===== config.mk =====
export PLATFORM = asap7
export DESIGN_NAME = ps2_key_sender
export DESIGN_NICKNAME = d
export VERILOG_FILES = /design/src/rtl/ps2_key_sender.sv
export SDC_FILE = /design/constraint.sdc
export NUM_CORES = 1
export LEC_CHECK = 0
export ABC_AREA = 1
export BUFFER_PORTS_ARGS = -buffer_cell BUFx3_ASAP7_75t_R
export CORE_MARGIN = 1
export CORE_UTILIZATION = 54
export CORNER = BC
export DETAILED_ROUTE_END_ITERATION = 8
export GPL_TIMING_DRIVEN = 1
export PLACE_DENSITY = 0.78
export SETUP_SLACK_MARGIN = 30.0
export SLEW_MARGIN = 10
export SYNTH_ARGS = -nofsm -noshare
export SYNTH_HDL_FRONTEND = slang
export SYNTH_SLANG_ARGS = --single-unit

===== constraint.sdc =====
# times in ps, capacitances in fF
create_clock -name clk -period 165 [get_ports clk]
set_input_delay 24.75 -clock clk [delete_from_list [all_inputs] [get_ports clk]]
set_output_delay 24.75 -clock clk [all_outputs]
set_load 2 [all_outputs]

===== src/rtl/ps2_key_sender.sv =====
// Purpose: device-side PS/2 keyboard transmitter; one accepted scan code becomes make/F0/make frames (or make only).
// Latency: start bit is on the line the cycle after accept; busy for 66*CLK_HALF+2*GAP_CYCLES (mode 0) or 22*CLK_HALF (mode 1).
// Backpressure: key_ready is low while a key is in flight; key_valid seen then is dropped, not queued.
//
// Ports:
//   clk, rst            system clock, synchronous active-high reset
//   key_code, key_mode  scan code and mode (0 = make/break/make, 1 = make only), latched on accept
//   key_valid/key_ready request handshake; key_ready is registered and high in IDLE and DONE
//   busy, done          busy from the cycle after accept to the end of the last frame; done pulses once
//   PS2_clk, PS2_dat    PS/2 line outputs, both idle high
module ps2_key_sender #(
    parameter int         CLK_HALF   = 4,
    parameter int         GAP_CYCLES = 6,
    parameter logic [7:0] STOP_CODE  = 8'hF0
) (
    input  logic       clk,
    input  logic       rst,
    input  logic [7:0] key_code,
    input  logic       key_mode,
    input  logic       key_valid,
    output logic       key_ready,
    output logic       busy,
    output logic       done,
    output logic       PS2_clk,
    output logic       PS2_dat
);

    // One counter times both the clock half-periods and the inter-byte gap,
    // so it is sized for whichever of the two is longer.
    localparam int CNT_MAX = (CLK_HALF > GAP_CYCLES) ? CLK_HALF : GAP_CYCLES;
    localparam int CNT_W   = $clog2(CNT_MAX) + 1;
    localparam logic [CNT_W-1:0] HALF_LAST = CNT_W'(CLK_HALF - 1);
    localparam logic [CNT_W-1:0] GAP_LAST  = CNT_W'(GAP_CYCLES - 1);

    typedef enum logic [2:0] {
        S_IDLE,
        S_BIT_HI,
        S_BIT_LO,
        S_GAP,
        S_DONE
    } state_t;

    state_t           state_q, state_d;
    logic [CNT_W-1:0] cnt_q, cnt_d;
    logic [3:0]       bit_idx_q, bit_idx_d;
    logic [1:0]       byte_idx_q, byte_idx_d;
    logic [7:0]       code_q, code_d;
    logic             mode_q, mode_d;
    logic             key_ready_q, key_ready_d;
    logic             busy_q, busy_d;
    logic             done_q, done_d;
    logic             ps2_clk_q, ps2_clk_d;
    logic             ps2_dat_q, ps2_dat_d;

    logic       accept;
    logic [7:0] cur_byte;
    logic       last_byte;
    logic [3:0] bit_idx_nxt;

    // Line value of frame bit idx: start, 8 data bits LSB first, odd parity, stop.
    function automatic logic frame_bit(input logic [7:0] b, input logic [3:0] idx);
        logic [3:0] k;
        k = idx - 4'd1;
        case (idx)
            4'd0:                                           frame_bit = 1'b0;
            4'd1, 4'd2, 4'd3, 4'd4, 4'd5, 4'd6, 4'd7, 4'd8: frame_bit = b[k[2:0]];
            4'd9:                                           frame_bit = ~^b;
            default:                                        frame_bit = 1'b1;
        endcase
    endfunction

    assign accept      = key_valid && key_ready_q;
    // Byte 1 of a press/release sequence is always the break prefix.
    assign cur_byte    = (byte_idx_q == 2'd1) ? STOP_CODE : code_q;
    assign last_byte   = (byte_idx_q == 2'd2) || ((byte_idx_q == 2'd0) && mode_q);
    assign bit_idx_nxt = bit_idx_q + 4'd1;

    always_comb begin
        state_d     = state_q;
        cnt_d       = cnt_q;
        bit_idx_d   = bit_idx_q;
        byte_idx_d  = byte_idx_q;
        code_d      = code_q;
        mode_d      = mode_q;
        key_ready_d = key_ready_q;
        busy_d      = busy_q;
        done_d      = 1'b0;
        ps2_clk_d   = ps2_clk_q;
        ps2_dat_d   = ps2_dat_q;

        case (state_q)
            // DONE behaves like IDLE for acceptance so a held request
            // restarts after exactly one idle-high cycle.
            S_IDLE, S_DONE: begin
                state_d     = S_IDLE;
                key_ready_d = 1'b1;
                busy_d      = 1'b0;
                ps2_clk_d   = 1'b1;
                ps2_dat_d   = 1'b1;
                if (accept) begin
                    code_d      = key_code;
                    mode_d      = key_mode;
                    byte_idx_d  = 2'd0;
                    bit_idx_d   = 4'd0;
                    cnt_d       = '0;
                    key_ready_d = 1'b0;
                    busy_d      = 1'b1;
                    ps2_dat_d   = 1'b0;
                    state_d     = S_BIT_HI;
                end
            end
            S_BIT_HI: begin
                if (cnt_q == HALF_LAST) begin
                    cnt_d     = '0;
                    ps2_clk_d = 1'b0;
                    state_d   = S_BIT_LO;
                end else begin
                    cnt_d = cnt_q + 1'b1;
                end
            end
            S_BIT_LO: begin
                if (cnt_q == HALF_LAST) begin
                    cnt_d     = '0;
                    ps2_clk_d = 1'b1;
                    if (bit_idx_q < 4'd10) begin
                        // Data moves together with the rising clock edge.
                        bit_idx_d = bit_idx_nxt;
                        ps2_dat_d = frame_bit(cur_byte, bit_idx_nxt);
                        state_d   = S_BIT_HI;
                    end else begin
                        ps2_dat_d = 1'b1;
                        if (last_byte) begin
                            busy_d      = 1'b0;
                            done_d      = 1'b1;
                            key_ready_d = 1'b1;
                            state_d     = S_DONE;
                        end else begin
                            state_d = S_GAP;
                        end
                    end
                end else begin
                    cnt_d = cnt_q + 1'b1;
                end
            end
            S_GAP: begin
                if (cnt_q == GAP_LAST) begin
                    cnt_d      = '0;
                    byte_idx_d = byte_idx_q + 2'd1;
                    bit_idx_d  = 4'd0;
                    ps2_dat_d  = 1'b0;
                    state_d    = S_BIT_HI;
                end else begin
                    cnt_d = cnt_q + 1'b1;
                end
            end
            default: state_d = S_IDLE;
        endcase
    end

    always_ff @(posedge clk) begin
        if (rst) begin
            state_q     <= S_IDLE;
            cnt_q       <= '0;
            bit_idx_q   <= 4'd0;
            byte_idx_q  <= 2'd0;
            code_q      <= 8'd0;
            mode_q      <= 1'b0;
            key_ready_q <= 1'b1;
            busy_q      <= 1'b0;
            done_q      <= 1'b0;
            ps2_clk_q   <= 1'b1;
            ps2_dat_q   <= 1'b1;
        end else begin
            state_q     <= state_d;
            cnt_q       <= cnt_d;
            bit_idx_q   <= bit_idx_d;
            byte_idx_q  <= byte_idx_d;
            code_q      <= code_d;
            mode_q      <= mode_d;
            key_ready_q <= key_ready_d;
            busy_q      <= busy_d;
            done_q      <= done_d;
            ps2_clk_q   <= ps2_clk_d;
            ps2_dat_q   <= ps2_dat_d;
        end
    end

    assign key_ready = key_ready_q;
    assign busy      = busy_q;
    assign done      = done_q;
    assign PS2_clk   = ps2_clk_q;
    assign PS2_dat   = ps2_dat_q;

endmodule

# [After elaboration in Yosys (flattened, before gate mapping)]
# Cells that the tools add are included.
[op_classes] n_lt_le_gt_ge=2 addsub=4 n_mux=40 n_reduce_logical=24 bitwise_logic=2 eq_ne=24
[ops] cell="$mux 4" n=6
[ops] cell="$pmux 4 s3" n=2
[ops] cell="$eq 4x3->1 const B" n=5
[ops] cell="$mux 1" n=16
[ops] cell="$mux 3" n=5
[ops] cell="$ne 2x2->1 const B" n=7
[ops] cell="$eq 4x2->1 const B" n=3
[ops] cell="$pmux 3 s4" n=1
[ops] cell="$reduce_and 3->1" n=4
[ops] cell="$pmux 1 s3" n=3
[ops] cell="$reduce_bool 3->1" n=3
[ops] cell="$add 4x1->4 const B" n=2
[ops] cell="$eq 4x4->1 const B" n=2
[ops] cell="$mux 8" n=1
[ops] cell="$reduce_or 8->1" n=1
[ops] cell="$reduce_xnor 8->1" n=1
[ops] cell="$eq 3x2->1 const B" n=2
[ops] cell="$reduce_and 5->1" n=1
[ops] cell="$eq 4x1->1 const B" n=1
[ops] cell="$logic_not 4->1" n=1
[ops] cell="$lt 3x4->1 const B" n=1
[ops] cell="$lt 4x4->1 const B" n=1
[ops] cell="$mux 2" n=2
[ops] cell="$pmux 1 s2" n=2
[ops] cell="other kinds (18)" n=23
[word_totals] wordCells=107 output_inout_bits=5 in_bits=12 register_bits=27

# [Depth between registers and ports, before layout]
# Gate-level depths: netlist (run 1).
[depth] depth_word=8 ltp_mapped=10 depth_no_buf=10

# [Least setup slack after synthesis (run 1)]
# Ideal clock, no wire load.
[synth_timing] path_type="flip-flop to flip-flop" startpoint="register cnt_q[0]" endpoint="register bit_idx_q[1]" t_required_ps=149.7 path_buffers=0 setup_time_ps=15.3 slack_ps=-22.2 period_less_slack_ps=187.2 arrival_time_ps=171.9 stages_incl_launch_ff=10 path_cell_list="DFFHQNx1 INVx1 AND4x2 NOR2x2 NOR3x2 NAND2x2 INVx4 NAND2x2 AND2x4 NOR2x2"
[synth_between] elab_chain_cells=3 word_cells_on_any_way=5 cone_classes="eq/ne (4); reduce/logical (1)"
[synth_rtl] item="from (decl)" line_no="44" rtl="logic [CNT_W-1:0] cnt_q, cnt_d;"
[synth_rtl] item="from (signal assigned)" line_no="175" rtl="cnt_q <= cnt_d;"
[synth_rtl] item="$eq 4x3->1 / $eq 4x2->1 (equally long branches)" line_no="146, 122"
[synth_rtl] item="$ne 2x2->1 (no source line)"
[synth_rtl] item="$reduce_and 5->1 (no source line) (*)"
[synth_rtl] item="to (signal assigned)" line_no="176" rtl="bit_idx_q <= bit_idx_d;"
[synth_rtl] item="to (decl)" line_no="45" rtl="logic [3:0] bit_idx_q, bit_idx_d;"
# Every way passes the cells marked *; elsewhere a longest branch is shown, timed or not.
# A chain may end at the register's enable or synchronous reset.

# [Final worst setup path (run 1)]
[layout_timing] startpoint="register state_q[1]" endpoint="register bit_idx_q[1]"
[layout_between] elab_chain_cells=4 word_cells_on_any_way=12 cone_classes="eq/ne (7); mux (1); reduce/logical (4)"
[layout_rtl] item="from (decl)" line_no="43" rtl="state_t state_q, state_d;"
[layout_rtl] item="from (signal assigned)" line_no="174" rtl="state_q <= state_d;"
[layout_rtl] item="$eq 3x3->1 / $logic_not 3->1 (equally long branches)" line_no="91" rtl="case (state_q)"
[layout_rtl] item="$reduce_or 2->1" line_no="91"
[layout_rtl] item="$ne 2x2->1 (no source line) / $reduce_bool 3->1 (equally long branches)"
[layout_rtl] item="$reduce_and 5->1 (no source line)"
# Several ways; a longest one is shown, not always the timed one.

==> impl_metrics.py, run 1 <==
metrics = {
    "status": {
        "status": "finished with violations",
        "failed_checks": "negative setup slack",
    },
    "setup_path": {
        "path_delay_family": "simple AND/OR/NAND/NOR gates",
        "critPathLaunch": "state_q[1]",
        "path_class": "register to register",
        "critPathMaxStageDelay_ps": 56,
        "end_kind": "register",
        "critical_path.cell_chain": "INVx3 -> AND3x4 -> INVx5 -> NOR2x2 -> NOR3x2 -> NAND2x2 -> INVx4 -> NAND2x2 -> OAI21x1 -> NOR2x2",
        "critPathMaxFanout": 4,
        "required_ps": 195,
        "crit_buf_inv": 3,
        "r2r_end": "bit_idx_q[1]",
        "cpMaxStageDelayCell": "DFFHQNx2",
        "crit_path_end": "bit_idx_q[1]",
        "cp_num_cells": 10,
        "crit_arrival_ps": 215,
        "timing.reg2reg.setup_slack_ps": -20,
        "timing.rr.start": "state_q[1]",
        "reg2regPathDepth": 10,
        "worst_setup_path_start_kind": "register",
    },
    "sta": {
        "finalWorstSetupSlack_ps": -19.7,
        "rsz0062_at_grt": "yes",
        "max_freq_ghz": 5.41,
        "slew_viol_final": 0,
        "tightest_slew_ps": 38.1,
        "skew_ps": 4.81,
        "slew_headroom_pct": 88.1,
        "fin_tns_setup_ps": -210,
        "finalHoldViolations": 0,
        "finalCritPeriodShare_pct": 112,
        "hold_ws_ps": 2.40,
        "post-route-min-period_ps": 185,
        "setup_viol": 19,
    },
    "grt": {
        "overflow": 0,
        "grt_max_degree": 19,
        "grt_pass1_wl_um": 769,
        "grt_pass1_vias": 1863,
        "track_usage_pct": 7.55,
    },
    "clock_network": {
        "clkTransAtPathRegs_ps": 38,
        "cts_tree": "built",
        "max-clock-path-buffers": 2,
        "numCtsBuffers": 3,
        "clock-sinks": 27,
        "clock_latency_ps": 40,
        "root_buffer": "BUFx2",
        "htree_num_levels": 1,
    },
    "floorplanning": {
        "dieArea_um2": 79.4,
        "die_width_um": 8.91,
        "core_um2": 46.3,
        "ios": 17,
        "rows": 25,
        "die_h_um": 8.91,
        "initial_core_util_pct": 55.7,
    },
    "route": {
        "remaining_drc_errors": 0,
        "vias": 1908,
        "first_pass_iters": 4,
        "drtIter0Drc": 24,
        "wl_um": 465,
        "avgRoutedWirePerCell_um": 1.42,
        "drtAntennaViolNets": 0,
        "viasPerCell": 5.82,
    },
    "logic_synthesis": {
        "synthDistinctLibCells": 35,
        "synth_area_um2": 25.8,
        "synthesis.instances": 202,
        "async_flop_share_pct": 0,
        "synthFlopType": "DFFHQNx1",
        "syn_nets": 214,
        "yosysSeqAreaShare_pct": 30.5,
        "ys_ff_latch": 27,
        "synth_top_cell_by_area": "DFFHQNx1",
        "syn_avg_cell_area_um2": 0.128,
        "synth.area.top_cells": "DFFHQNx1, AOI21x1, NAND2x1",
        "yosysTopAreaCellShare_pct": 30.5,
        "yosysWarnings": 1,
    },
    "cells_and_area": {
        "drive_above_1_share_pct": 54.0,
        "final_cell_mix": "BUFx3, DFFHQNx1, INVx1, NAND2x1, AOI21x1",
        "layout.cells.non_filler": 328,
        "final_nets": 291,
        "postLayoutCellArea_um2": 34.5,
        "final_common_cell": "BUFx3",
        "diodes": 0,
        "syn2layout_area_growth_pct": 33.9,
        "fin_util_pct": 74.6,
    },
    "placement": {
        "pre_cts_ws_ps": -18.2,
        "io_buffer_count": 16,
        "dpl.cell_count": 310,
        "dpl.hpwl_um": 359,
        "placed_area_um2": 32.4,
        "place_congestion": 0.533,
    },
    "power": {
        "power_mw": 1.71,
        "vdd.ir_drop.worst_uv": 8470,
        "power_leakage_nw": 25.2,
        "power_density_nw_per_um2": 49500,
    },
    "hold_path": {
        "hold_path.class": "input port to register",
    },
    "flow_run": {
        "maxCapViolCount": 0,
    },
}
## how the worst min path moves through the flow
stage | from | end | slack, ps | cells after the start
floorplan | key_code[0] | code_q[0] | 27 | 2
global placement | code_q[0] | code_q[0] | 37 | 1
detailed placement | code_q[0] | code_q[0] | 37 | 1
CTS | key_code[3] | code_q[3] | 0.6 | 2
global route | key_code[4] | code_q[4] | 0.01 | 2
finish | key_code[1] | code_q[1] | 2 | 2
## final cells by class
class | instances | area, um2
Sequential cell | 27 | 7.90
Multi-Input combinational cell | 137 | 15.7
Timing Repair Buffer | 80 | 7.19
Tap cell | 50 | 1.46
Clock buffer | 4 | 0.656
Inverter | 30 | 1.65
Fill cell | 233 | 11.8
## worst reg2reg max path, stage delays in order, from the launching register on
cell and delay [ps]:
DFFHQNx2 56, INVx3 10, AND3x4 24, INVx5 7, NOR2x2 10, NOR3x2 12
NAND2x2 16, INVx4 8, NAND2x2 11, OAI21x1 12, NOR2x2 8
## state kept, by name (all words and copies together), names as in the netlist
signal / count
PS2_clk: 1
PS2_dat: 1
bit_idx_q: 4
busy: 1
byte_idx_q: 2
cnt_q: 4
code_q: 8
done: 1
key_ready: 1
mode_q: 1
state_q: 3
## metal layers
| metal | global-route usage (%) | wire length [um] | vias to the layer above |
|---|---|---|---|
| M2 | 15.6 | 174 | 1018 |
| M1 | - | - | 814 |
| M6 | 0 | 0 | 0 |
| M7 | 0 | 0 | - |
| M4 | 1.94 | 34 | 14 |
| M3 | 16.5 | 243 | 62 |
| M5 | 2.31 | 12 | 0 |
## report_power, final
part | leakage (nW) | switching [mW] | internal [mW]
clock network | 0.587 | 0.0828 | 0.106
logic | 20.2 | 0.524 | 0.571
registers | 4.40 | 0.0614 | 0.363
total | 25.2 | 0.668 | 1.04
## kinds of logic (layout without fill, tap and decap cells)
kind of cell / count (synthesis) / after routing / share of synthesized area [%]
AOI/OAI and AO/OA: 60 / 60 / 26.5
xor gates and xnor gates: 7 / 7 / 4.41
buffers and inverters: 38 / 114 / 9.39
DFF: 27 / 27 / 30.5
and+or+nand+nor: 70 / 70 / 29.2
## cells in the mapped netlist (all sizes together), types with 5 or more instances
cell	count
NOR2	19
OA211	7
NAND2	22
OA21	11
AO21	8
XOR2	5
AOI21	19
BUF	8
INV	30
AND3	7
DFFHQN	27
AND2	12
OAI21	10
## what timing repair did
item                       CTS  global route
hold endpoints to repair     9             2
hold buffers                 5             2
pin swaps                   11             1
setup buffers                4             3
gates cloned                 0             0
resized for setup            8             3
setup endpoints to repair   28            30
No activity file was read; power rests on OpenSTA's default activity.
==> run 2: changes to the inputs <==
Settings changed: ABC_AREA 1 to unset, CORE_UTILIZATION 54 to 53, PLACE_DENSITY 0.78 to 0.77.
==> run 2 against run 1 <==
The flow still finishes with violations (negative setup slack). Fmax up 0.25%. Register-to-register slack about the same. Global-route usage up 0.34 points. Hold slack worse by 0.26 ps. Total power down 23%. Non-clock buffer count down 14. Synthesized area down 11%. Final cell count down 11%. First-iteration DRC count down 63%. Synthesized cell count down 9.4%. Critical path depth down 4. Sequential cell count unchanged. Critical path type unchanged. Largest power group unchanged. Highest routed layer unchanged.
==> impl_metrics.py, run 2 <==
metrics = {
    "status": {
        "status": "finished with violations",
        "failed_checks": "negative setup slack",
    },
    "logic_synthesis": {
        "ys_ff_latch": 27,
        "synthDistinctLibCells": 29,
        "synth_area_um2": 23.0,
        "yosysWarnings": 1,
        "syn_avg_cell_area_um2": 0.126,
        "synthesis.instances": 183,
        "synthTopCellsByCount": "DFFHQNx1, INVx1, NAND2x1, OA211x2, AO21x1",
        "synth_top_cell_by_area": "DFFHQNx1",
        "yosysTopAreaCellShare_pct": 34.2,
        "synth_most_common_cell": "DFFHQNx1",
        "syn_nets": 195,
        "yosysSeqAreaShare_pct": 34.2,
        "synth.area.top_cells": "DFFHQNx1, OA211x2, XNOR2x2",
        "synthFlopType": "DFFHQNx1",
        "async_flop_share_pct": 0,
    },
    "clock_network": {
        "cts_tree": "built",
        "htree_num_levels": 1,
        "clock-sinks": 27,
        "clkTransAtPathRegs_ps": 39,
        "numCtsBuffers": 3,
        "max-clock-path-buffers": 2,
        "root_buffer": "BUFx2",
        "clock_latency_ps": 40,
    },
    "route": {
        "wl_um": 472,
        "viasPerCell": 6.27,
        "drtAntennaViolNets": 0,
        "first_pass_iters": 4,
        "avgRoutedWirePerCell_um": 1.62,
        "vias": 1831,
        "remaining_drc_errors": 0,
        "drtIter0Drc": 9,
    },
    "floorplanning": {
        "dieArea_um2": 73.7,
        "rows": 24,
        "initial_core_util_pct": 54.3,
        "die_width_um": 8.59,
        "die_h_um": 8.59,
        "core_um2": 42.3,
        "ios": 17,
    },
    "sta": {
        "finalHoldViolations": 0,
        "post-route-min-period_ps": 184,
        "hold_ws_ps": 2.14,
        "skew_ps": 4.62,
        "finalWorstSetupSlack_ps": -19.3,
        "fin_tns_setup_ps": -307,
        "slew_viol_final": 0,
        "max_freq_ghz": 5.43,
        "finalCritPeriodShare_pct": 112,
        "slew_headroom_pct": 79.4,
        "tightest_slew_ps": 65.9,
        "rsz0062_at_grt": "yes",
        "setup_viol": 25,
    },
    "setup_path": {
        "end_kind": "register",
        "reg2regPathDepth": 6,
        "critPathMaxFanout": 6,
        "crit_arrival_ps": 216,
        "worst_setup_path_start_kind": "register",
        "path_class": "register to register",
        "required_ps": 196,
    },
    "cells_and_area": {
        "final_common_cell": "BUFx3",
        "largestRegisters": "code_q x8, bit_idx_q x4, cnt_q x4",
        "top_register": "code_q",
        "drive_above_1_share_pct": 54.1,
        "final_cell_mix": "BUFx3, DFFHQNx1, INVx1",
        "syn2layout_area_growth_pct": 33.1,
        "largest_register_ff_count": 8,
        "diodes": 0,
        "fillers": 202,
        "final_nets": 257,
    },
    "power": {
        "power_leakage_nw": 23.0,
        "vdd.ir_drop.worst_uv": 8500,
        "power_mw": 1.32,
        "power_density_nw_per_um2": 43300,
    },
    "placement": {
        "place_congestion": 0.520,
        "pre_cts_ws_ps": -26.5,
        "io_buffer_count": 16,
        "dpl.hpwl_um": 354,
    },
    "grt": {
        "track_usage_pct": 7.89,
        "overflow": 0,
        "grt_pass1_vias": 1778,
        "grt_max_degree": 17,
        "grt_pass1_wl_um": 776,
    },
    "hold_path": {
        "hold_path_depth": 2,
        "hold_path.class": "input port to register",
    },
    "flow_run": {
        "maxCapViolCount": 0,
    },
}
## run 2: timing repair
action,CTS,global route
gates resized for setup,9,5
endpoints found under the setup margin,28,28
cloned,0,1
pin swaps,12,6
endpoints found under the hold margin,2,1
setup buffers,2,4
hold buffers,1,1
## run 2: cell type report
cell class | count | area [um2] | share of cell area (%)
Clock buffer | 4 | 0.656 | 2.14
Inverter | 24 | 1.11 | 3.62
Sequential cell | 27 | 7.93 | 25.9
Multi-Input combinational cell | 123 | 13.4 | 43.8
Tap cell | 48 | 1.40 | 4.57
Timing Repair Buffer | 66 | 6.09 | 19.9
## run 2: kinds of logic after synthesis
group | synth area share (%)
flops | 34.2
simple gates | 24.9
compound gates | 24.0
buf+inv | 8.43
xor+xnor | 8.43
## run 2: metal layers
metal | wire, um | vias up | GRT usage [%]
M7 | 0 | - | 0
M6 | 0 | 0 | 0
M5 | 7 | 0 | 1.67
M4 | 34 | 11 | 1.87
M3 | 251 | 98 | 17.3
M2 | 178 | 975 | 16.9
M1 | - | 747 | -
## run 2: metrics by stage
step / area, um2 / std cells / utilization [%]
after floorplan: 23.3 / 183 / -
after global placement: 28.8 / 279 / 68.0
after detailed placement: 28.8 / 279 / 68.0
after CTS: 30.0 / 286 / 70.8
after global routing: 30.6 / 292 / 72.3
final: 30.6 / 292 / 72.3
## run 2: path summary, 6_finish.rpt
path	start	to	slack, ps
setup / recovery	state_q[0]	bit_idx_q[1]	-19
hold / removal	key_code[0]	code_q[0]	2
setup reg to reg	state_q[0]	bit_idx_q[1]	-19
hold reg to reg	code_q[7]	code_q[7]	59
## run 2: critical path, stage by stage (launching register included)
cell      delay, ps
DFFHQNx2         61
NAND2x2          22
BUFx6f           17
OA211x2          21
OA211x2          22
XNOR2x1          16
AND2x2           15
## run 2: report_power, final
part	internal, mW	switching [mW]	leakage (nW)	total (mW)
clock	0.106	0.0843	0.587	0.191
combinational	0.434	0.298	18.0	0.733
sequential	0.344	0.0561	4.47	0.400
==> run 3: changes to the inputs <==
Settings changed: PLACE_DENSITY 0.77 to 0.86.
==> run 3 against run 2 <==
The run still ends with negative setup slack unresolved. Total power is 1.3% lower. Critical path depth did not move. Sequential cell count did not move. First-iteration DRC count rose to 5.6 times the previous value. Combinational power rose by 10%. Register-to-register slack got worse by 2 ps. Clock skew decreased by 0.98 ps. Hold slack worse by 0.90 ps. Critical endpoint is now bit_idx_q[2]. Largest power group unchanged. Highest routed layer unchanged.
==> impl_metrics.py, run 3 (synthesis results as in run 2) <==
metrics = {
    "status": {
        "status": "finished with violations",
        "failed_checks": "negative setup slack",
    },
    "clock_network": {
        "cts_tree": "built",
        "clock_latency_ps": 40,
        "max-clock-path-buffers": 2,
        "clock-sinks": 27,
        "htree_num_levels": 1,
        "root_buffer": "BUFx2",
        "numCtsBuffers": 3,
        "clkTransAtPathRegs_ps": 35,
    },
    "route": {
        "remaining_drc_errors": 0,
        "wl_um": 560,
        "drtAntennaViolNets": 0,
        "first_pass_iters": 4,
        "drtIter0Drc": 50,
        "avgRoutedWirePerCell_um": 1.89,
        "vias": 1969,
        "viasPerCell": 6.63,
    },
    "placement": {
        "pre_cts_ws_ps": -27.2,
        "place_congestion": 0.525,
        "dpl.cell_count": 279,
        "dpl.hpwl_um": 331,
        "placed_area_um2": 29.0,
        "io_buffer_count": 16,
    },
    "power": {
        "switchingPower_mw": 0.460,
        "swShare_pct": 35.2,
        "power_mw": 1.31,
        "clock_power_share_pct": 8.5,
        "p_int_mw": 0.848,
        "p_seq_share_pct": 29.8,
        "vdd.ir_drop.worst_uv": 7630,
        "power_leakage_nw": 24.6,
        "power_density_nw_per_um2": 41400,
        "p_comb_share_pct": 61.7,
    },
    "flow_run": {
        "maxCapViolCount": 0,
    },
    "cells_and_area": {
        "fin_util_pct": 74.6,
        "final_nets": 262,
        "top_register": "code_q",
        "fillers": 151,
        "final_cell_mix": "BUFx3, DFFHQNx1, INVx1",
        "final_common_cell": "BUFx3",
        "multi_input_area_um2": 13.8,
        "diodes": 0,
        "drive_above_1_share_pct": 55.8,
        "layout.cells.non_filler": 297,
        "seqCellArea_um2": 7.90,
        "syn2layout_area_growth_pct": 37.3,
        "postLayoutCellArea_um2": 31.6,
        "largest_register_ff_count": 8,
        "largestRegisters": "code_q x8, bit_idx_q x4, cnt_q x4",
    },
    "floorplanning": {
        "rows": 24,
        "initial_core_util_pct": 54.3,
        "dieArea_um2": 73.7,
        "core_um2": 42.3,
        "die_h_um": 8.59,
        "die_width_um": 8.59,
        "ios": 17,
    },
    "hold_path": {
        "hold_path.class": "input port to register",
        "hold_path_depth": 2,
    },
    "setup_path": {
        "reg2regPathDepth": 6,
        "worst_setup_path_start_kind": "register",
        "path_class": "register to register",
        "end_kind": "register",
        "crit_arrival_ps": 217,
        "timing.reg2reg.setup_slack_ps": -21,
        "required_ps": 196,
        "critPathMaxFanout": 4,
    },
    "sta": {
        "slew_viol_final": 0,
        "finalHoldViolations": 0,
        "rsz0062_at_grt": "yes",
        "max_freq_ghz": 5.38,
        "skew_ps": 3.64,
        "fin_tns_setup_ps": -212,
        "hold_ws_ps": 1.24,
        "slew_headroom_pct": 78.1,
        "finalWorstSetupSlack_ps": -21.0,
        "tightest_slew_ps": 70.2,
        "post-route-min-period_ps": 186,
        "setup_viol": 21,
        "finalCritPeriodShare_pct": 113,
    },
    "grt": {
        "grt_max_degree": 15,
        "track_usage_pct": 7.83,
        "grt_pass1_vias": 1671,
        "grt_pass1_wl_um": 757,
        "overflow": 0,
    },
}
## run 3: path summary, 6_finish.rpt
kind	from	to
max	state_q[0]	bit_idx_q[2]
min	key_code[5]	code_q[5]
max reg2reg	state_q[0]	bit_idx_q[2]
min reg2reg	key_ready	key_ready
## run 3: per-layer routing
layer / wire [um] / global-route usage, % / up-vias
M7: 0 / 0 / -
M6: 0 / 0 / 0
M1: - / - / 757
M3: 289 / 15.7 / 154
M2: 193 / 17.6 / 1040
M5: 16 / 1.95 / 0
M4: 61 / 2.58 / 18
## run 3: timing repair
action / in CTS / in global routing
endpoints found under the setup margin: 28 / 28
gates cloned: 2 / 1
setup buffers: 3 / 7
hold endpoints to repair: 2 / 0
gates resized for setup: 18 / 11
hold buffers: 1 / 0
pin swaps: 17 / 15
## run 3: cell type report
class | count | area share [%]
Multi-Input combinational cell | 123 | 43.7
Sequential cell | 27 | 25.0
Timing Repair Buffer | 71 | 22.4
Tap cell | 48 | 4.43
Inverter | 24 | 3.46
Clock buffer | 4 | 0.924
## run 3: power by group through the flow
stage,registers (mW),clock network [mW],logic (mW)
5_1_grt,0.392,0.117,0.827
2_1_floorplan,0.392,0,0.536
4_1_cts,0.386,0.108,0.742
3_5_place_dp,0.393,0,0.692
6_report,0.389,0.112,0.806
3_3_place_gp,0.392,0,0.687
## run 3: worst max-delay path, cell delays in order, from the launching register on
cell and delay [ps]:
DFFHQNx2 59, NOR2x2 14, AND5x2 25, OA211x2 22, OA211x2 23, AO21x1 14
AND3x2 20
